Note: the PDK is modified. The flow below ran on IHP SG13G2 with a modified .lib file, in which the cells' delays, pin capacitances and power were randomly rescaled. The results are therefore not those of the original IHP SG13G2. The other PDK files (.lef, .gds, wire RC) are unchanged.

## src/rtl/multicycle_ctrl.sv

```systemverilog
// rtl/multicycle_ctrl.sv - multicycle LEGv8 control FSM with shared memory handshake
module multicycle_ctrl #(
    parameter int MEM_WAIT_MAX = 15,
    parameter int CNT_W        = 32
) (
    input  logic             clk,
    input  logic             reset,
    input  logic [10:0]      opcode,
    input  logic             zero,
    input  logic             mem_ack,
    output logic             mem_req,
    output logic             mem_we,
    output logic             iord,
    output logic             ir_write,
    output logic             pc_write,
    output logic             pc_src,
    output logic             reg2loc,
    output logic             alu_src,
    output logic [3:0]       alu_ctl,
    output logic             reg_write,
    output logic             mem_to_reg,
    output logic [CNT_W-1:0] instr_count,
    output logic             fault,
    output logic             busy
);

    localparam logic [3:0] ALU_AND  = 4'b0000;
    localparam logic [3:0] ALU_ORR  = 4'b0001;
    localparam logic [3:0] ALU_ADD  = 4'b0010;
    localparam logic [3:0] ALU_SUB  = 4'b0110;
    localparam logic [3:0] ALU_PASS = 4'b0111;

    localparam logic [7:0]       WAIT_LAST = 8'(MEM_WAIT_MAX - 1);
    localparam logic [CNT_W-1:0] CNT_ONE   = {{(CNT_W-1){1'b0}}, 1'b1};

    typedef enum logic [3:0] {
        S_FETCH, S_DECODE, S_ADDR, S_MEM_RD, S_MEM_WR,
        S_WB_LD, S_EXEC_R, S_WB_R, S_BRANCH, S_FAULT
    } state_t;

    typedef enum logic [2:0] {
        K_LDUR, K_STUR, K_CBZ, K_RTYPE, K_ILLEGAL
    } kind_t;

    state_t           state_q, state_d;
    kind_t            kind_q, kind_d, dec_kind;
    logic [3:0]       alu_q, alu_d, dec_alu;
    logic [7:0]       wait_q, wait_d;
    logic [CNT_W-1:0] cnt_q, cnt_d;
    logic             retire;
    logic             req_state;

    always_comb begin
        dec_kind = K_ILLEGAL;
        dec_alu  = ALU_ADD;
        casez (opcode)
            11'b111_1100_0010: dec_kind = K_LDUR;
            11'b111_1100_0000: dec_kind = K_STUR;
            11'b101_1010_0???: dec_kind = K_CBZ;
            11'b100_0101_1000: begin dec_kind = K_RTYPE; dec_alu = ALU_ADD; end
            11'b110_0101_1000: begin dec_kind = K_RTYPE; dec_alu = ALU_SUB; end
            11'b100_0101_0000: begin dec_kind = K_RTYPE; dec_alu = ALU_AND; end
            11'b101_0101_0000: begin dec_kind = K_RTYPE; dec_alu = ALU_ORR; end
            default:           dec_kind = K_ILLEGAL;
        endcase
    end

    always_comb begin
        state_d    = state_q;
        kind_d     = kind_q;
        alu_d      = alu_q;
        wait_d     = 8'd0;
        retire     = 1'b0;
        req_state  = 1'b0;
        mem_req    = 1'b0;
        mem_we     = 1'b0;
        iord       = 1'b0;
        ir_write   = 1'b0;
        pc_write   = 1'b0;
        pc_src     = 1'b0;
        reg2loc    = 1'b0;
        alu_src    = 1'b0;
        alu_ctl    = 4'b0000;
        reg_write  = 1'b0;
        mem_to_reg = 1'b0;
        fault      = 1'b0;
        busy       = 1'b1;

        case (state_q)
            S_FETCH: begin
                req_state = 1'b1;
                mem_req   = 1'b1;
                if (mem_ack) begin
                    ir_write = 1'b1;
                    pc_write = 1'b1;
                    state_d  = S_DECODE;
                end
            end
            S_DECODE: begin
                kind_d  = dec_kind;
                alu_d   = dec_alu;
                reg2loc = (dec_kind == K_STUR) || (dec_kind == K_CBZ);
                case (dec_kind)
                    K_LDUR, K_STUR: state_d = S_ADDR;
                    K_CBZ:          state_d = S_BRANCH;
                    K_RTYPE:        state_d = S_EXEC_R;
                    default:        state_d = S_FAULT;
                endcase
            end
            S_ADDR: begin
                alu_src = 1'b1;
                alu_ctl = ALU_ADD;
                state_d = (kind_q == K_LDUR) ? S_MEM_RD : S_MEM_WR;
            end
            S_MEM_RD: begin
                req_state = 1'b1;
                mem_req   = 1'b1;
                iord      = 1'b1;
                if (mem_ack) state_d = S_WB_LD;
            end
            S_MEM_WR: begin
                req_state = 1'b1;
                mem_req   = 1'b1;
                iord      = 1'b1;
                mem_we    = 1'b1;
                reg2loc   = 1'b1;
                if (mem_ack) begin
                    retire  = 1'b1;
                    state_d = S_FETCH;
                end
            end
            S_WB_LD: begin
                reg_write  = 1'b1;
                mem_to_reg = 1'b1;
                retire     = 1'b1;
                state_d    = S_FETCH;
            end
            S_EXEC_R: begin
                alu_ctl = alu_q;
                state_d = S_WB_R;
            end
            S_WB_R: begin
                reg_write = 1'b1;
                retire    = 1'b1;
                state_d   = S_FETCH;
            end
            S_BRANCH: begin
                reg2loc = 1'b1;
                alu_ctl = ALU_PASS;
                if (zero) begin
                    pc_write = 1'b1;
                    pc_src   = 1'b1;
                end
                retire  = 1'b1;
                state_d = S_FETCH;
            end
            S_FAULT: begin
                fault = 1'b1;
                busy  = 1'b0;
            end
            default: state_d = S_FAULT;
        endcase

        // An ack in the final allowed wait cycle beats the timeout.
        if (req_state && !mem_ack) begin
            if (wait_q == WAIT_LAST) state_d = S_FAULT;
            else                     wait_d  = wait_q + 8'd1;
        end

        cnt_d = retire ? cnt_q + CNT_ONE : cnt_q;

        // Outputs drop in the same cycle reset asserts, even mid-access.
        if (!reset) begin
            mem_req    = 1'b0;
            mem_we     = 1'b0;
            iord       = 1'b0;
            ir_write   = 1'b0;
            pc_write   = 1'b0;
            pc_src     = 1'b0;
            reg2loc    = 1'b0;
            alu_src    = 1'b0;
            alu_ctl    = 4'b0000;
            reg_write  = 1'b0;
            mem_to_reg = 1'b0;
            fault      = 1'b0;
            busy       = 1'b0;
        end
    end

    always_ff @(posedge clk or negedge reset) begin
        if (!reset) begin
            state_q <= S_FETCH;
            kind_q  <= K_ILLEGAL;
            alu_q   <= 4'b0000;
            wait_q  <= 8'd0;
            cnt_q   <= '0;
        end else begin
            state_q <= state_d;
            kind_q  <= kind_d;
            alu_q   <= alu_d;
            wait_q  <= wait_d;
            cnt_q   <= cnt_d;
        end
    end

    assign instr_count = cnt_q;

endmodule

```

## config.mk

```make
export PLATFORM = ihp-sg13g2
export DESIGN_NAME = multicycle_ctrl
export DESIGN_NICKNAME = d
export VERILOG_FILES = /design/src/rtl/multicycle_ctrl.sv
export SDC_FILE = /design/constraint.sdc
export NUM_CORES = 1
export LEC_CHECK = 0
export BUFFER_PORTS_ARGS = -buffer_cell sg13g2_buf_2
export CORE_MARGIN = 24
export CORE_UTILIZATION = 55
export DETAILED_ROUTE_END_ITERATION = 12
export LIB_FILES = /design/modified/sg13g2_stdcell_typ_1p20V_25C.lib
export PLACE_DENSITY = 0.81
export SLEW_MARGIN = 15
export SYNTH_ARGS = -nofsm -noshare
export SYNTH_HDL_FRONTEND = slang
export SYNTH_SLANG_ARGS = --single-unit
```

## constraint.sdc

```tcl
create_clock -name clk -period 2 [get_ports clk]
set_input_delay 0.6 -clock clk [delete_from_list [all_inputs] [get_ports clk]]
set_output_delay 0.6 -clock clk [all_outputs]
set_load 0.02 [all_outputs]
```

## ihp-sg13g2_excerpts/config.mk

```make
# Excerpt of ihp-sg13g2/config.mk
# A value set with ?= is a default, which the design's own settings replace.
export DONT_USE_CELLS += \
sg13g2_lgcp_1 \
sg13g2_sighold \
sg13g2_slgcp_1 \
sg13g2_dfrbp_2
export CORE_MARGIN ?= 17.5
export PLACE_DENSITY ?= 0.65
export MIN_ROUTING_LAYER    ?= Metal2
export MAX_ROUTING_LAYER    ?= Metal5
```

## ihp-sg13g2_excerpts/tech.lef

```lef
# Excerpt of ihp-sg13g2/lef/sg13g2_tech.lef
LAYER Metal2
  TYPE ROUTING ;
  DIRECTION VERTICAL ;
  PITCH 0.48 ;
  WIDTH 0.20 ;
END Metal2
LAYER Metal3
  TYPE ROUTING ;
  DIRECTION HORIZONTAL ;
  PITCH 0.42 ;
  WIDTH 0.20 ;
END Metal3
LAYER Metal4
  TYPE ROUTING ;
  DIRECTION VERTICAL ;
  PITCH 0.48 ;
  WIDTH 0.20 ;
END Metal4
LAYER Metal5
  TYPE ROUTING ;
  DIRECTION HORIZONTAL ;
  PITCH 0.42 ;
  WIDTH 0.20 ;
END Metal5
# Excerpt of ihp-sg13g2/lef/sg13g2_stdcell.lef
SITE CoreSite
  CLASS CORE ;
  SIZE 0.48 BY 3.78 ;
END CoreSite
```

## ihp-sg13g2_excerpts/setRC.tcl

```tcl
# Excerpt of ihp-sg13g2/setRC.tcl
# Resistance in kohm and capacitance in pF, per um of wire. Final timing uses extracted values instead.
set_layer_rc -layer Metal2 -resistance 2.53519E-03 -capacitance 1.69121E-04
set_layer_rc -layer Metal3 -resistance 1.54329E-03 -capacitance 1.82832E-04
set_layer_rc -layer Metal4 -resistance 6.31424E-04 -capacitance 1.66454E-04
set_layer_rc -layer Metal5 -resistance 6.84051E-04 -capacitance 8.57431E-05
set_wire_rc -signal -resistance 2.07259E-03 -capacitance 1.73072E-04
set_wire_rc -clock -resistance 2.48603E-03 -capacitance 1.44812E-04
```

## ihp-sg13g2_excerpts/modified/cells.lib

```liberty
/* modified .lib (not the original values) */
/* An excerpt, not the whole library; the values are the modified ones that the flow read. Cells:
   for some kinds of gate, the type with the most instances after synthesis of the first run. It
   also covers part of the worst setup path after synthesis of the first run. Some of that path's
   arcs have their delay table, with only the index points near the path's slews and loads. The
   other tables are samples, cut to their first index points. Other cells, attributes and tables are
   omitted. */
/* /design/modified/sg13g2_stdcell_typ_1p20V_25C.lib (modified) */
library (sg13g2_stdcell_typ_1p20V_25C) {
  delay_model : table_lookup;
  capacitive_load_unit (1,pf);
  leakage_power_unit : "1pW";
  time_unit : "1ns";
  voltage_unit : "1V";
  input_threshold_pct_fall : 50;
  input_threshold_pct_rise : 50;
  nom_voltage : 1.2;
  output_threshold_pct_fall : 50;
  output_threshold_pct_rise : 50;
  slew_lower_threshold_pct_fall : 20;
  slew_lower_threshold_pct_rise : 20;
  slew_upper_threshold_pct_fall : 80;
  slew_upper_threshold_pct_rise : 80;
  power_lut_template (POWER_7x7ds1) {
    variable_1 : input_transition_time;
    variable_2 : total_output_net_capacitance;
  }
  lu_table_template (TIMING_DELAY_7x7ds1) {
    variable_1 : input_net_transition;
    variable_2 : total_output_net_capacitance;
  }
  power_lut_template (passive_POWER_7x1ds1) {
    variable_1 : input_transition_time;
  }
  cell (sg13g2_a21oi_1) {
    area : 9.072;
    cell_leakage_power : 191.177;
    pin (Y) {
      direction : "output";
      function : "!((A1*A2)+B1)";
      timing () {
        related_pin : "A1";
        timing_sense : negative_unate;
        timing_type : combinational;
        cell_rise (TIMING_DELAY_7x7ds1) {
          index_1 ("0.0186, 0.0966");
          index_2 ("0.001, 0.0234");
          values ( \
            "0.0670816, 0.255545", \
            "0.103886, 0.301962" \
          );
        }
      }
    }
    pin (A1) {
      direction : "input";
      capacitance : 0.00265225;
      rise_capacitance : 0.00262761;
      fall_capacitance : 0.00267689;
    }
    pin (A2) {
      direction : "input";
      capacitance : 0.00268355;
      rise_capacitance : 0.00272432;
      fall_capacitance : 0.00264278;
    }
    pin (B1) {
      direction : "input";
      capacitance : 0.0025329;
      rise_capacitance : 0.00259494;
      fall_capacitance : 0.00247086;
    }
  }
  cell (sg13g2_and2_1) {
    area : 9.072;
    cell_leakage_power : 195.406;
    pin (X) {
      direction : "output";
      function : "(A*B)";
    }
    pin (A) {
      direction : "input";
      capacitance : 0.00226288;
      rise_capacitance : 0.00226449;
      fall_capacitance : 0.00226126;
    }
    pin (B) {
      direction : "input";
      capacitance : 0.00225715;
      rise_capacitance : 0.00230465;
      fall_capacitance : 0.00220964;
    }
  }
  cell (sg13g2_and4_1) {
    area : 14.5152;
    pin (X) {
      direction : "output";
      function : "(A*B*C*D)";
      timing () {
        related_pin : "B";
        timing_sense : positive_unate;
        timing_type : combinational;
        cell_rise (TIMING_DELAY_7x7ds1) {
          index_1 ("0.0966, 0.174, 0.3294, 0.6408");
          index_2 ("0.001, 0.0234");
          values ( \
            "0.207301, 0.317519", \
            "0.238339, 0.350486", \
            "0.286555, 0.402597", \
            "0.357497, 0.481404" \
          );
        }
      }
    }
    pin (A) {
      direction : "input";
      capacitance : 0.0021091;
      rise_capacitance : 0.0020972;
      fall_capacitance : 0.00212099;
    }
    pin (B) {
      direction : "input";
      capacitance : 0.00222125;
      rise_capacitance : 0.00225193;
      fall_capacitance : 0.00219057;
    }
    pin (C) {
      direction : "input";
      capacitance : 0.00221716;
      rise_capacitance : 0.00225612;
      fall_capacitance : 0.00217819;
    }
    pin (D) {
      direction : "input";
      capacitance : 0.00222424;
      rise_capacitance : 0.00227161;
      fall_capacitance : 0.00217687;
    }
  }
  cell (sg13g2_buf_1) {
    area : 7.2576;
    cell_leakage_power : 144.515;
    pin (X) {
      direction : "output";
      function : "A";
      timing () {
        related_pin : "A";
        timing_sense : positive_unate;
        timing_type : combinational;
        cell_rise (TIMING_DELAY_7x7ds1) {
          index_1 ("0.0186, 0.0966");
          index_2 ("0.001, 0.0234, 0.039");
          values ( \
            "0.0477129, 0.110702, 0.152535", \
            "0.0796553, 0.143259, 0.18516" \
          );
        }
      }
    }
    pin (A) {
      direction : "input";
      capacitance : 0.00296504;
      rise_capacitance : 0.00300348;
      fall_capacitance : 0.00292661;
    }
  }
  cell (sg13g2_dfrbpq_1) {
    area : 48.9888;
    cell_leakage_power : 862.772;
    pin (Q) {
      direction : "output";
      function : "IQ";
      timing () {
        related_pin : "CLK";
        timing_sense : non_unate;
        timing_type : rising_edge;
        cell_rise (TIMING_DELAY_7x7ds1) {
          index_1 ("0.0186, 0.0966");
          index_2 ("0.001, 0.0234");
          values ( \
            "0.193827, 0.274729", \
            "0.240415, 0.32203" \
          );
        }
      }
    }
    pin (CLK) {
      direction : "input";
      capacitance : 0.00307434;
      rise_capacitance : 0.00329598;
      fall_capacitance : 0.00281577;
      internal_power () {
        rise_power (passive_POWER_7x1ds1) {
          index_1 ("0.0186, 0.0966");
          values ( \
            "0.0100526, 0.00970106" \
          );
        }
      }
    }
    pin (D) {
      direction : "input";
      capacitance : 0.00157578;
      rise_capacitance : 0.00156458;
      fall_capacitance : 0.00158699;
    }
    pin (RESET_B) {
      direction : "input";
      capacitance : 0.00564619;
      rise_capacitance : 0.00565721;
      fall_capacitance : 0.005637;
    }
    ff (IQ,IQN) {
      clear : "RESET_B'";
      clocked_on : "CLK";
      next_state : "D";
    }
  }
  cell (sg13g2_inv_1) {
    area : 5.4432;
    cell_leakage_power : 59.853;
    pin (Y) {
      direction : "output";
      function : "!(A)";
      timing () {
        related_pin : "A";
        timing_sense : negative_unate;
        timing_type : combinational;
        cell_fall (TIMING_DELAY_7x7ds1) {
          index_1 ("0.0186, 0.0966, 0.174");
          index_2 ("0.001, 0.0234");
          values ( \
            "0.0258489, 0.0937927", \
            "0.0515895, 0.153205", \
            "0.0655288, 0.197464" \
          );
        }
      }
    }
    pin (A) {
      direction : "input";
      capacitance : 0.00260938;
      rise_capacitance : 0.00265647;
      fall_capacitance : 0.0025623;
    }
  }
  cell (sg13g2_mux2_1) {
    area : 18.144;
    cell_leakage_power : 295.607;
    pin (X) {
      direction : "output";
      function : "(!S*A0)+(S*A1)";
      timing () {
        related_pin : "A0";
        timing_sense : positive_unate;
        timing_type : combinational;
        cell_rise (TIMING_DELAY_7x7ds1) {
          index_1 ("0.0186, 0.0966, 0.174");
          index_2 ("0.001, 0.0234, 0.039");
          values ( \
            "0.0692086, 0.131073, 0.169959", \
            "0.100319, 0.162475, 0.201445", \
            "0.121489, 0.184428, 0.223523" \
          );
        }
      }
    }
    pin (A0) {
      direction : "input";
      capacitance : 0.00336447;
      rise_capacitance : 0.00341584;
      fall_capacitance : 0.00331308;
    }
    pin (A1) {
      direction : "input";
      capacitance : 0.00349038;
      rise_capacitance : 0.00354155;
      fall_capacitance : 0.00343921;
    }
    pin (S) {
      direction : "input";
      capacitance : 0.00611088;
      rise_capacitance : 0.00616687;
      fall_capacitance : 0.00605488;
    }
  }
  cell (sg13g2_nand3_1) {
    area : 9.072;
    cell_leakage_power : 157.804;
    pin (Y) {
      direction : "output";
      function : "!(A*B*C)";
      timing () {
        related_pin : "A";
        timing_sense : negative_unate;
        timing_type : combinational;
        cell_rise (TIMING_DELAY_7x7ds1) {
          index_1 ("0.0186, 0.0966");
          index_2 ("0.001, 0.0234");
          values ( \
            "0.0268995, 0.0938566", \
            "0.0517589, 0.138986" \
          );
        }
      }
      internal_power () {
        related_pin : "C";
        rise_power (POWER_7x7ds1) {
          index_1 ("0.0186, 0.0966");
          index_2 ("0.001, 0.0234");
          values ( \
            "0.00298031, 0.00299542", \
            "0.00271127, 0.00286021" \
          );
        }
      }
    }
    pin (A) {
      direction : "input";
      capacitance : 0.00264939;
      rise_capacitance : 0.00268248;
      fall_capacitance : 0.0026163;
    }
    pin (B) {
      direction : "input";
      capacitance : 0.00276873;
      rise_capacitance : 0.00286572;
      fall_capacitance : 0.00267174;
    }
    pin (C) {
      direction : "input";
      capacitance : 0.00274084;
      rise_capacitance : 0.00285223;
      fall_capacitance : 0.00262944;
    }
  }
  cell (sg13g2_nor2_1) {
    area : 7.2576;
    cell_leakage_power : 111.947;
    pin (Y) {
      direction : "output";
      function : "!(A+B)";
    }
    pin (A) {
      direction : "input";
      capacitance : 0.00285824;
      rise_capacitance : 0.00283145;
      fall_capacitance : 0.00288503;
    }
    pin (B) {
      direction : "input";
      capacitance : 0.00274392;
      rise_capacitance : 0.0028132;
      fall_capacitance : 0.00267462;
    }
  }
  cell (sg13g2_nor4_2) {
    area : 21.7728;
    pin (Y) {
      direction : "output";
      function : "!(A+B+C+D)";
      timing () {
        related_pin : "B";
        timing_sense : negative_unate;
        timing_type : combinational;
        cell_rise (TIMING_DELAY_7x7ds1) {
          index_1 ("0.0186, 0.0966, 0.174");
          index_2 ("0.001, 0.0468");
          values ( \
            "0.11385, 0.407894", \
            "0.140996, 0.436462", \
            "0.158664, 0.459182" \
          );
        }
      }
    }
    pin (A) {
      direction : "input";
      capacitance : 0.00541335;
      rise_capacitance : 0.00535081;
      fall_capacitance : 0.00547588;
    }
    pin (B) {
      direction : "input";
      capacitance : 0.00537413;
      rise_capacitance : 0.00535782;
      fall_capacitance : 0.00539043;
    }
    pin (C) {
      direction : "input";
      capacitance : 0.00533174;
      rise_capacitance : 0.00535814;
      fall_capacitance : 0.00530533;
    }
    pin (D) {
      direction : "input";
      capacitance : 0.00520193;
      rise_capacitance : 0.00537556;
      fall_capacitance : 0.0050283;
    }
  }
  cell (sg13g2_o21ai_1) {
    area : 9.072;
    cell_leakage_power : 226.686;
    pin (Y) {
      direction : "output";
      function : "!((A1+A2)*B1)";
      timing () {
        related_pin : "A2";
        timing_sense : negative_unate;
        timing_type : combinational;
        cell_fall (TIMING_DELAY_7x7ds1) {
          index_1 ("0.0186, 0.0966");
          index_2 ("0.001, 0.0234");
          values ( \
            "0.0314579, 0.106938", \
            "0.0500525, 0.134993" \
          );
        }
      }
    }
    pin (A1) {
      direction : "input";
      capacitance : 0.00414701;
      rise_capacitance : 0.00426094;
      fall_capacitance : 0.00403307;
    }
    pin (A2) {
      direction : "input";
      capacitance : 0.00410894;
      rise_capacitance : 0.00433887;
      fall_capacitance : 0.003879;
    }
    pin (B1) {
      direction : "input";
      capacitance : 0.00394784;
      rise_capacitance : 0.00405853;
      fall_capacitance : 0.00383716;
    }
  }
  cell (sg13g2_or2_1) {
    area : 9.072;
    cell_leakage_power : 114.895;
    pin (X) {
      direction : "output";
      function : "(A+B)";
      timing () {
        related_pin : "A";
        timing_sense : positive_unate;
        timing_type : combinational;
        cell_rise (TIMING_DELAY_7x7ds1) {
          index_1 ("0.0186, 0.0966");
          index_2 ("0.001, 0.0234");
          values ( \
            "0.06764, 0.146809", \
            "0.112236, 0.192034" \
          );
        }
      }
    }
    pin (A) {
      direction : "input";
      capacitance : 0.00224656;
      rise_capacitance : 0.00223796;
      fall_capacitance : 0.00225515;
    }
    pin (B) {
      direction : "input";
      capacitance : 0.00209038;
      rise_capacitance : 0.00213755;
      fall_capacitance : 0.0020432;
    }
  }
  cell (sg13g2_tielo) {
    area : 7.2576;
    cell_leakage_power : 65.3682;
    pin (L_LO) {
      direction : "output";
      function : "0";
    }
  }
  cell (sg13g2_xnor2_1) {
    area : 14.5152;
    cell_leakage_power : 229.825;
    pin (Y) {
      direction : "output";
      function : "!(A^B)";
      timing () {
        related_pin : "A";
        timing_sense : non_unate;
        timing_type : combinational;
        cell_rise (TIMING_DELAY_7x7ds1) {
          index_1 ("0.0186, 0.0966, 0.174");
          index_2 ("0.001, 0.0234");
          values ( \
            "0.0516763, 0.177094", \
            "0.0778409, 0.207654", \
            "0.0940948, 0.234049" \
          );
        }
      }
      internal_power () {
        related_pin : "B";
        rise_power (POWER_7x7ds1) {
          index_1 ("0.0186, 0.0966, 0.174");
          index_2 ("0.001, 0.0234");
          values ( \
            "0.00827285, 0.00823846", \
            "0.00792217, 0.00808612", \
            "0.00792797, 0.00810062" \
          );
        }
      }
    }
    pin (A) {
      direction : "input";
      capacitance : 0.00567801;
      rise_capacitance : 0.00571153;
      fall_capacitance : 0.00564449;
    }
    pin (B) {
      direction : "input";
      capacitance : 0.00513919;
      rise_capacitance : 0.00516071;
      fall_capacitance : 0.00511768;
    }
  }
}
```

(results with the modified .lib)
Cells and area after synthesis of the first run, for the excerpt's cell types
{"cell_type": "dfrbpq_1", "count": 50, "area_um2": 2449.4}
{"cell_type": "nor2_1", "count": 23, "area_um2": 166.9}
{"cell_type": "nand3_1", "count": 22, "area_um2": 199.6}
{"cell_type": "xnor2_1", "count": 21, "area_um2": 304.8}
{"cell_type": "inv_1", "count": 14, "area_um2": 76.2}
{"cell_type": "a21oi_1", "count": 13, "area_um2": 117.9}
{"cell_type": "o21ai_1", "count": 12, "area_um2": 108.9}
{"cell_type": "and2_1", "count": 8, "area_um2": 72.6}
{"cell_type": "buf_1", "count": 7, "area_um2": 50.8}
{"cell_type": "nor4_2", "count": 6, "area_um2": 130.6}
{"cell_type": "and4_1", "count": 3, "area_um2": 43.5}
{"cell_type": "or2_1", "count": 3, "area_um2": 27.2}
{"cell_type": "mux2_1", "count": 1, "area_um2": 18.1}
{"cell_type": "tielo", "count": 1, "area_um2": 7.3}
{"cell_type": "types not in the excerpt (19)", "count": 115, "area_um2": 1244.6}
{"cell_type": "all cells", "count": 299, "area_um2": 5018.6}

Slew, load and delay along the worst setup path after synthesis of the first run
Ideal clock, no wire load.
{"block": "synth_launch", "path_kind": "input to output", "port_arrival_ns": 0.6000}
{"cell_type": "inv_1", "arc": "A to Y", "edge_in_out": "rise to fall", "input_transition_ns": 0.0000, "load_pF": 0.0076, "arc_delay_ns": 0.0374}
{"cell_type": "nor4_2", "arc": "B to Y", "edge_in_out": "fall to rise", "input_transition_ns": 0.0339, "load_pF": 0.0189, "arc_delay_ns": 0.2340}
{"cell_type": "and4_1", "arc": "B to X", "edge_in_out": "rise to rise", "input_transition_ns": 0.2323, "load_pF": 0.0043, "arc_delay_ns": 0.2734}
{"cell_type": "o21ai_1", "arc": "A2 to Y", "edge_in_out": "rise to fall", "input_transition_ns": 0.0630, "load_pF": 0.0027, "arc_delay_ns": 0.0481}
{"cell_type": "a21oi_1", "arc": "A1 to Y", "edge_in_out": "fall to rise", "input_transition_ns": 0.0450, "load_pF": 0.0200, "arc_delay_ns": 0.2422}
{"block": "synth_capture", "t_arrival_ns": 1.4350, "t_required_ns": 1.4000, "path_slack_ns": -0.0350}

(results with the modified .lib)
==> qor.yml, run 1 <==
detailed_routing:
  drt_pre_antenna_iters: 4
  drt_iter0_drc: 282
  drt-vias-per-instance: 6.12
  postRouteWirelength_um: 9520
  detail_route.drc_violations: 0
  antenna_violating_nets_post_route: 0
  num_vias: 2362
  wl_per_cell_um: 24.7
clock_network:
  htreeDepth: 3
  tritoncts: "built"
  clock_sink_count: 50
  cts_hold_buffers: 0
  cts_inserted_buffers: 9
  clk_latency_ns: 0.24
  path_clk_slew_ns: 0.05
  ctsLongestPathBuffers: 2
  clock-root-buffer: "sg13g2_buf_4"
critical_path:
  worstSetupPathType: "input port to output pin"
  worst_path_dominant_cell_family: "simple AND/OR/NAND/NOR gates"
  worstReg2RegStart: "state_q[1]$_DFF_PN0_"
  worst_path_largest_cell_delay_ns: 0.24
  critPathBufInv: 2
  cp_data_arrival_time_ns: 1.34
  worst-path-max-fanout: 3
  timing.critical_path.to_type: "output pin"
  cp.required_ns: 1.40
  startpoint_type: "input port"
  cp-startpoint: "opcode[5]"
  crit_path_cells: "buf_2 -> nor4_2 -> and4_1 -> o21ai_1 -> a21oi_2 -> buf_2"
  crit_slowest_cell: "sg13g2_and4_1"
  crit_path_frequent_cell: "sg13g2_buf_2"
place:
  dp_worst_setup_slack_ns: -0.00333
  hpwl_after_detailed_placement_um: 7540
  dpl-instance-area_mm2: 0.00562
  routabilityCongestion: 0.508
  post-place-cells: 370
  buffer_ports.inserted: 61
timing:
  rsz0062_at_grt: "no"
  fin_crit_sh_pct: 97.1
  worstMarginPinSlew_ns: 0.344
  final.min_clock_period_ns: 1.94
  drv_fanout: 0
  timing.final.hold_violations: 0
  hold_slack_ns: 0.344
  slew_viol_final: 0
  fmaxAchievable_mhz: 515
  finClkSkew_ns: 0.00482
  tns_ns: 0
  post-route-worst-setup-slack_ns: 0.0570
  setup_violations: 0
  worst_slew_margin_rel_pct: 86.3
synth:
  distinct_cell_type_count_after_synthesis: 33
  netlist_area_mm2: 0.00502
  syn_avg_cell_area_um2: 16.8
  synth_xor_area_share_pct: 11.3
  postSynthRegisterBits: 50
  synth_simple_gate_area_share_pct: 29.5
  synth.area.mux_share_pct: 0.362
  synth-compound-area-share_pct: 6.29
  synthesis.nets: 314
  synth_comb_area_leader: "simple AND/OR/NAND/NOR gates"
  yosys_most_used_dff: "sg13g2_dfrbpq_1"
  postSynthCellCount: 299
  synth.yosys.seq_area_share_pct: 48.8
  yosys_warnings: 1
cells_and_area:
  num-fill-cells: 435
  fin_cells: 386
  mostFrequentLayoutCells: "sg13g2_buf_2, sg13g2_dfrbpq_1"
  synthToLayoutAreaGrowth_pct: 16.0
  layout.nets: 397
  antenna-diode-count: 0
  finalCoreUtilization_pct: 67.2
  final_layout_size_suffix_gt1_share_pct: 22.8
  mostFrequentLayoutCell: "sg13g2_buf_2"
  finalInstanceArea_mm2: 0.00582
floorplan:
  placement_rows: 24
  die_x_um: 144
  num_io_pins: 63
  dieArea_mm2: 0.0206
  floorplan.initialDensity_pct: 57.9
  die_height_um: 144
  placeableCoreArea_mm2: 0.00867
  tapcell.inserted: 0
global_routing:
  grt_overflow_total: 0
  grt_pass1_vias: 2334
  pin_count_of_the_biggest_net_entering_global_routing: 9
  global_route.usage.total_pct: 6.55
  grt_pass1_wl_um: 15100
  global_route.usage.metal3_pct: 9.15
  grt_most_used_layer: "Metal2"
  antenna_found_initial: 0
  grt_util_metal2_pct: 18.1
  global_route.usage.metal4_pct: 0.0687
power_and_ir_drop:
  cellLeakagePower_nw: 259
  ir_worst_vdd_mv: 2.82
  powerDensity_mw_per_mm2: 405
  post-layout-total-power_mw: 2.36
worst_hold_path:
  min_from: "alu_q[0]$_DFFE_PN0P_"
  type_of_the_worst_min_delay_path: "flop to flop"
run_status:
  run_status: "completed"
flow_run:
  cap_violations: 0
==> timing repair <==
item,in CTS,in global routing
setup endpoints to repair,1,1
gates resized for setup,0,2
setup buffers,0,1
pin swaps,1,3
==> metal layers <==
metal	vias up	wire [µm]	share of wire, %
Metal1	1251	-	-
Metal2	1044	5320	56
Metal3	67	3870	41
Metal4	0	329	3.5
Metal5	-	0	0
==> cell usage after synthesis, types with 6 or more instances <==
cell type         n  area [µm²]
sg13g2_a21oi_1   13         118
sg13g2_and2_1     8        72.6
sg13g2_and3_1     6        76.2
sg13g2_buf_1      7        50.8
sg13g2_dfrbpq_1  50        2450
sg13g2_inv_1     14        76.2
sg13g2_nand2_1   22         160
sg13g2_nand2b_1   9        81.6
sg13g2_nand3_1   22         200
sg13g2_nand4_1   17         185
sg13g2_nor2_1    23         167
sg13g2_nor2b_1    7        63.5
sg13g2_nor3_1     9        81.6
sg13g2_nor4_1     8        87.1
sg13g2_nor4_2     6         131
sg13g2_o21ai_1   12         109
sg13g2_xnor2_1   21         305
sg13g2_xor2_1    18         261
==> area by class of cell <==
| class | count | area [µm²] | area share (%) |
|---|---|---|---|
| flip-flops and latches | 50 | 2450 | 42.1 |
| multi-input cells | 223 | 2390 | 41.1 |
| repair buffers | 83 | 713 | 12.2 |
| clock buffers | 15 | 185 | 3.18 |
| inverters | 14 | 76.2 | 1.31 |
| tie cells | 1 | 7.26 | 0.125 |
==> cell families (layout without fill, tap and decap cells) <==
kind of cell | after synthesis | after routing
DFF | 50 | 50
other | 1 | 1
buffers and inverters | 25 | 112
muxes | 1 | 1
AOI/OAI and AO/OA | 32 | 32
and+or+nand+nor | 151 | 151
xor gates and xnor gates | 39 | 39
==> registers in the layout, indices dropped and copies added, names as in the netlist <==
signal,count
wait_q,8
kind_q,3
alu_q,3
state_q,4
instr_count,32
==> worst min-delay path: stages (launching register included) <==
cell and delay, ns:
sg13g2_dfrbpq_1 0.23, sg13g2_nand2_1 0.04, sg13g2_o21ai_1 0.03
==> worst paths after layout <==
check,end,slack [ns],cells after the start
max in group asynchronous,instr_count[4]$_DFFE_PN0P_,0.66,4
setup / recovery,reg2loc,0.06,6
hold reg to reg,alu_q[0]$_DFFE_PN0P_,0.34,2
hold / removal,alu_q[0]$_DFFE_PN0P_,0.34,2
min in group asynchronous,alu_q[2]$_DFFE_PN0P_,0.78,2
setup reg to reg,instr_count[29]$_DFFE_PN0P_,0.24,7
==> power breakdown <==
group / switching [mW] / internal (mW)
registers: 0.0623 / 1.31
logic: 0.307 / 0.218
clock network: 0.244 / 0.214
Note: power is estimated with default switching activity, not from simulation.
==> inputs of run 2 (changes only) <==
Settings changed: CORE_UTILIZATION 55 to 50, PLACE_DENSITY 0.81 to 0.78.
Clock period 2 ns to 1.6 ns, I/O delays scaled along.
(results with the modified .lib)
==> run 2 against run 1 <==
Effect of this change:
- the flow now finishes with violations (setup timing)
- sequential power increased by 24%
- sequential share of layout area fell by 2.8 points
- routed wire length rose by 10%
- via count is 5.9% higher
- global-route usage decreased by 0.094 points
- flip-flop and latch count unchanged
- largest cell class is now multi-input combinational cells
==> qor.yml, run 2 (synthesized netlist as in run 1, its figures left out) <==
cells_and_area:
  finalCoreUtilization_pct: 66.4  # was 67.2%
  regArea_mm2: 0.00246  # was 0.00245 mm²
  synthToLayoutAreaGrowth_pct: 24.9  # was 16.0%
  num-fill-cells: 497  # was 435
  finalInstanceArea_mm2: 0.00627  # was 0.00582 mm²
  mostFrequentLayoutCell: "sg13g2_buf_2"  # unchanged
  largest_register_ff_count: 32  # unchanged
  antenna-diode-count: 0  # unchanged
  final_layout_size_suffix_gt1_share_pct: 28.4  # was 22.8%
  layout.nets: 426  # was 397
  mostFrequentLayoutCells: "sg13g2_buf_2, sg13g2_dfrbpq_1, sg13g2_buf_1"  # was sg13g2_buf_2, sg13g2_dfrbpq_1
  area_occupied_by_multi_input_gates_mm2: 0.00249  # was 0.00239 mm²
timing:
  final.min_clock_period_ns: 1.69
  fin_crit_sh_pct: 106
  timing.final.hold_violations: 0  # unchanged
  post-route-worst-setup-slack_ns: -0.0896  # was 0.0570 ns
  finClkSkew_ns: 0.00342  # was 0.00482 ns
  rsz0062_at_grt: "yes"  # was no
  worstMarginPinSlew_ns: 0.309  # was 0.344 ns
  drv_fanout: 0  # unchanged
  setup_violations: 2  # was 0
  fmaxAchievable_mhz: 592
  worst_slew_margin_rel_pct: 87.7  # was 86.3%
  hold_slack_ns: 0.335  # was 0.344 ns
  slew_viol_final: 0  # unchanged
clock_network:
  tritoncts: "built"  # unchanged
  cts_inserted_buffers: 9  # unchanged
  path_clk_slew_ns: 0.05  # about the same
  clock_sink_count: 50  # unchanged
  htreeDepth: 3  # unchanged
  clock-root-buffer: "sg13g2_buf_4"  # unchanged
  ctsLongestPathBuffers: 2  # unchanged
  cts_hold_buffers: 0  # unchanged
  clk_latency_ns: 0.23  # was 0.24 ns
worst_hold_path:
  type_of_the_worst_min_delay_path: "flop to flop"  # unchanged
global_routing:
  grt_overflow_total: 0  # unchanged
  global_route.usage.total_pct: 6.46  # was 6.55%
  antenna_found_initial: 0  # unchanged
  pin_count_of_the_biggest_net_entering_global_routing: 9  # unchanged
  grt_pass1_vias: 2496  # was 2,334
  grt_pass1_wl_um: 16200  # was 15,100 µm
critical_path:
  cp.required_ns: 1.12  # was 1.40 ns
  reg2reg_slack_ns: 0.07  # was 0.24 ns
  cp_data_arrival_time_ns: 1.21  # was 1.34 ns
  worst-path-max-fanout: 2  # was 3
  worst_path_largest_cell_delay_ns: 0.21  # was 0.24 ns
  startpoint_type: "input port"  # unchanged
  crit_path_cells: "buf_8 -> nand2b_2 -> nor2_2 -> and4_1 -> o21ai_1 -> a21oi_2 -> buf_2"  # was buf_2 -> nor4_2 -> and4_1 -> o21ai_1 -> a21oi_2 -> buf_2
  crit_slowest_cell: "sg13g2_and4_1"  # unchanged
  timing.critical_path.to_type: "output pin"  # unchanged
  worstSetupPathType: "input port to output pin"  # unchanged
detailed_routing:
  drt_iter0_drc: 178  # was 282
  drt_pre_antenna_iters: 4  # unchanged
  num_vias: 2501  # was 2,362
  postRouteWirelength_um: 10500  # was 9520 µm
  detail_route.drc_violations: 0  # unchanged
  antenna_violating_nets_post_route: 0  # unchanged
  wl_per_cell_um: 25.3  # was 24.7 µm
  drt-vias-per-instance: 6.03  # was 6.12
place:
  hpwl_after_detailed_placement_um: 8080  # was 7540 µm
  buffer_ports.inserted: 61  # unchanged
  dp_worst_setup_slack_ns: -0.103  # was -0.00333 ns
  routabilityCongestion: 0.524  # was 0.508
  dpl-instance-area_mm2: 0.00584  # was 0.00562 mm²
run_status:
  run_status: "complete, but fails checks"  # was completed
  violations: "setup timing"
flow_run:
  cap_violations: 0  # unchanged
power_and_ir_drop:
  powerDensity_mw_per_mm2: 490  # was 405 mW/mm²
  ir_worst_vdd_mv: 4.71  # was 2.82 mV
  post-layout-total-power_mw: 3.07  # was 2.36 mW
  cellLeakagePower_nw: 286  # was 259 nW
floorplan:
  placement_rows: 25  # was 24
  die_x_um: 148  # was 144 µm
  placeableCoreArea_mm2: 0.00943  # was 0.00867 mm²
  tapcell.inserted: 0  # unchanged
  die_height_um: 148  # was 144 µm
  floorplan.initialDensity_pct: 53.2  # was 57.9%
  num_io_pins: 63  # unchanged
  dieArea_mm2: 0.0220  # was 0.0206 mm²
==> run 2: cell count changes in the layout (fill, tap and decap cells not counted), sizes merged <==
cell	before	now
buf	98	127
==> run 2: area by class of cell <==
cell class                 count  area share, %
clock buffer                  15           2.95
inverter                      14           1.24
multi-input combinational    223           39.8
sequential                    50           39.2
tie                            1          0.116
timing repair buffer         112           16.7
==> run 2: layer usage <==
| metal | track usage [%] | vias up | routed length [µm] |
|---|---|---|---|
| Metal5 | 0 | - | 6 |
| Metal3 | 9.76 | 45 | 4490 |
| Metal4 | 0 | 2 | 226 |
| Metal2 | 16.9 | 1141 | 5790 |
| Metal1 | - | 1313 | - |
==> run 2: stage by stage <==
step	instances	TNS, ns
global route	415	-0.633
floorplan	299	-0.0611
CTS	412	-0.106
finish	415	-0.0966
global placement	396	-0.0950
detailed placement	396	-0.212
==> run 2: timing repair <==
action / in CTS / in global routing
gates resized for setup: 13 / 22
pin swaps: 4 / 8
setup endpoints to repair: 14 / 22
gates cloned: 0 / 0
setup buffers: 2 / 3
==> run 2: final timing paths <==
kind | startpoint | end | depth (start not counted)
worst max-delay path | opcode[4] | reg2loc | 7
worst min-delay path | instr_count[31]$_DFFE_PN0P_ | instr_count[31]$_DFFE_PN0P_ | 1
worst max register to register | instr_count[7]$_DFFE_PN0P_ | instr_count[24]$_DFFE_PN0P_ | 6
worst min register to register | instr_count[31]$_DFFE_PN0P_ | instr_count[31]$_DFFE_PN0P_ | 1
max in group asynchronous | reset | wait_q[3]$_DFF_PN0_ | 5
min in group asynchronous | reset | state_q[2]$_DFF_PN0_ | 2
==> run 2: worst max-delay path, delay by kind of cell <==
family                 cells  cell delay, ns
buffers and inverters      2            0.16
AO/OA/AOI/OAI              2            0.15
AND/OR/NAND/NOR            3            0.41
==> run 2: where the power goes <==
part | switching (mW) | internal [mW] | total [mW]
clock | 0.302 | 0.268 | 0.570
combinational | 0.446 | 0.354 | 0.800
sequential | 0.0562 | 1.64 | 1.70
==> inputs of run 3 (changes only) <==
Settings changed: CELL_PAD_IN_SITES_DETAIL_PLACEMENT set to 1, CELL_PAD_IN_SITES_GLOBAL_PLACEMENT set to 2, CORE_UTILIZATION 50 to 33, PLACE_DENSITY 0.78 to unset, PLACE_DENSITY_LB_ADDON set to 0.1.
(results with the modified .lib)
==> run 3 against run 2 <==
Effect of this change:
- the run still ends with setup timing unresolved
- critical path depth fell by 1
- setup slack got worse by 0.017 ns
- total power rose by 1.6%
- critical path type unchanged
- critical endpoint unchanged
- largest cell class unchanged
- highest routed layer is now Metal4
==> qor.yml, run 3 (synthesized netlist as in run 1, its figures left out) <==
run_status:
  run_status: "complete, but fails checks"  # unchanged
  violations: "setup timing"  # unchanged
critical_path:
  crit_end: "reg2loc"  # unchanged
  reg2reg_slack_ns: 0.08  # was 0.07 ns
  startpoint_type: "input port"  # unchanged
  cp.required_ns: 1.12  # about the same
  worstReg2RegStart: "state_q[3]$_DFF_PN0_"  # was instr_count[7]$_DFFE_PN0P_
  worst-path-max-fanout: 2  # unchanged
  worstRegToRegCells: 8  # was 6
  cp_data_arrival_time_ns: 1.23  # was 1.21 ns
  timing.critical_path.to_type: "output pin"  # unchanged
  cp-startpoint: "opcode[0]"  # was opcode[4]
  worstSetupPathType: "input port to output pin"  # unchanged
  timing.rr.end: "instr_count[31]$_DFFE_PN0P_"  # was instr_count[24]$_DFFE_PN0P_
timing:
  final.min_clock_period_ns: 1.71  # was 1.69 ns
  worst_slew_margin_rel_pct: 90.0  # was 87.7%
  rsz0062_at_grt: "yes"  # unchanged
  finClkSkew_ns: 0.00827  # was 0.00342 ns
  setup_violations: 1  # was 2
  timing.final.hold_violations: 0  # unchanged
  post-route-worst-setup-slack_ns: -0.106  # was -0.0896 ns
  fin_crit_sh_pct: 107  # was 106%
  slew_viol_final: 0  # unchanged
  drv_fanout: 0  # unchanged
  fmaxAchievable_mhz: 586  # was 592 MHz
  worstMarginPinSlew_ns: 0.250  # was 0.309 ns
  hold_slack_ns: 0.339  # was 0.335 ns
flow_run:
  cap_violations: 0  # unchanged
floorplan:
  die_height_um: 171  # was 148 µm
  tapcell.inserted: 0  # unchanged
  placeableCoreArea_mm2: 0.0144  # was 0.00943 mm²
  num_io_pins: 63  # unchanged
  dieArea_mm2: 0.0294  # was 0.0220 mm²
  placement_rows: 31  # was 25
  die_x_um: 171  # was 148 µm
  floorplan.initialDensity_pct: 34.9  # was 53.2%
clock_network:
  cts_inserted_buffers: 9  # unchanged
  ctsLongestPathBuffers: 2  # unchanged
  clock-root-buffer: "sg13g2_buf_4"  # unchanged
  htreeDepth: 3  # unchanged
  tritoncts: "built"  # unchanged
  clk_latency_ns: 0.24  # was 0.23 ns
  path_clk_slew_ns: 0.05  # about the same
  clock_sink_count: 50  # unchanged
cells_and_area:
  layout.nets: 449  # was 426
  synthToLayoutAreaGrowth_pct: 29.9  # was 24.9%
  antenna-diode-count: 0  # unchanged
  mostFrequentLayoutCell: "sg13g2_buf_2"  # unchanged
  largest_register_ff_count: 32  # unchanged
  final_layout_size_suffix_gt1_share_pct: 30.1  # was 28.4%
  mostFrequentLayoutCells: "sg13g2_buf_2, sg13g2_buf_1, sg13g2_dfrbpq_1"  # was sg13g2_buf_2, sg13g2_dfrbpq_1, sg13g2_buf_1
  num-fill-cells: 1021  # was 497
  finalCoreUtilization_pct: 45.3  # was 66.4%
detailed_routing:
  drt_pre_antenna_iters: 4  # unchanged
  route.metal3.wl_um: 5200  # was 4490 µm
  wl_per_cell_um: 26.6  # was 25.3 µm
  postRouteWirelength_um: 11700  # was 10,500 µm
  routed-wl-metal4_um: 99  # was 226 µm
  drt-metal2-wl_um: 6360  # was 5790 µm
  num_vias: 2516  # was 2,501
  drt_iter0_drc: 88  # was 178
  drt-vias-per-instance: 5.74  # was 6.03
  antenna_violating_nets_post_route: 0  # unchanged
  detail_route.drc_violations: 0  # unchanged
place:
  routabilityCongestion: 0.503  # was 0.524
  buffer_ports.inserted: 61  # unchanged
  hpwl_after_detailed_placement_um: 9170  # was 8080 µm
  dp_worst_setup_slack_ns: -0.139  # was -0.103 ns
global_routing:
  global_route.usage.total_pct: 5.49  # was 6.46%
  grt_pass1_vias: 2821  # was 2,496
  antenna_found_initial: 0  # unchanged
  grt_pass1_wl_um: 18400  # was 16,200 µm
  pin_count_of_the_biggest_net_entering_global_routing: 9  # unchanged
  grt_overflow_total: 0  # unchanged
power_and_ir_drop:
  powerDensity_mw_per_mm2: 479  # was 490 mW/mm²
  cellLeakagePower_nw: 579  # was 286 nW
  ir_worst_vdd_mv: 19.5  # was 4.71 mV
worst_hold_path:
  type_of_the_worst_min_delay_path: "flop to flop"  # unchanged
-- run 3: changes by cell type in the layout (fill, tap and decap cells not counted), moves of 2 or more --
| cell | change |
|---|---|
| sg13g2_a21oi_1 | -4 |
| sg13g2_a21oi_2 | +4 |
| sg13g2_buf_1 | +17 |
| sg13g2_buf_2 | +5 |
| sg13g2_inv_1 | -2 |
-- run 3: area by class of cell --
type                       count  area (µm²)  area share (%)
multi-input combinational    223        2520            38.7
sequential                    50        2460            37.7
timing repair buffer         135        1260            19.3
clock buffer                  15         185            2.84
inverter                      14        85.3            1.31
tie                            1        7.26           0.111
-- run 3: worst min path at each step --
stage / startpoint / end / cells after the start / slack [ns]
after floorplan: alu_q[0]$_DFFE_PN0P_ / alu_q[0]$_DFFE_PN0P_ / 2 / 0.31
after global placement: instr_count[31]$_DFFE_PN0P_ / instr_count[31]$_DFFE_PN0P_ / 1 / 0.32
after detailed placement: alu_q[2]$_DFFE_PN0P_ / alu_q[2]$_DFFE_PN0P_ / 2 / 0.33
after CTS: instr_count[31]$_DFFE_PN0P_ / instr_count[31]$_DFFE_PN0P_ / 1 / 0.35
after global routing: instr_count[31]$_DFFE_PN0P_ / instr_count[31]$_DFFE_PN0P_ / 1 / 0.37
final: instr_count[31]$_DFFE_PN0P_ / instr_count[31]$_DFFE_PN0P_ / 1 / 0.34
-- run 3: timing repair --
action / in CTS / in global routing
endpoints found under the hold margin: 0 / 0
pin swaps: 4 / 17
endpoints found under the setup margin: 13 / 37
hold buffers: 0 / 0
setup buffers: 9 / 9
gates resized for setup: 19 / 28
cloned: 0 / 0
-- run 3: where the power goes --
group	switching (mW)	internal, mW	total (mW)
Sequential	0.0571	1.64	1.70
Combinational	0.475	0.366	0.841
Clock	0.309	0.268	0.577
-- run 3: per-layer routing --
metal	track usage, %	vias to the layer above	part of all wire (%)
Metal5	0	-	0
Metal4	0.139	0	0.85
Metal3	8.75	13	45
Metal2	13.6	1153	55
Metal1	-	1350	-
-- run 3: stage by stage --
step | power [mW] | TNS, ns | cell area (µm²) | instances
finish | 3.12 | -0.106 | 6520 | 438
floorplan | 2.15 | -0.0611 | 5020 | 299
detailed placement | 2.47 | -0.157 | 5930 | 406
global route | 3.29 | -0.954 | 6520 | 438
CTS | 3.09 | -0.156 | 6260 | 429
global placement | 2.47 | -0.108 | 5930 | 406
-- run 3: worst max-delay path, stage by stage --
cell and delay [ns]:
sg13g2_buf_16 0.05, sg13g2_nor4_2 0.18, sg13g2_and4_1 0.24, sg13g2_o21ai_1 0.06, sg13g2_a21oi_2 0.09, sg13g2_buf_2 0.11
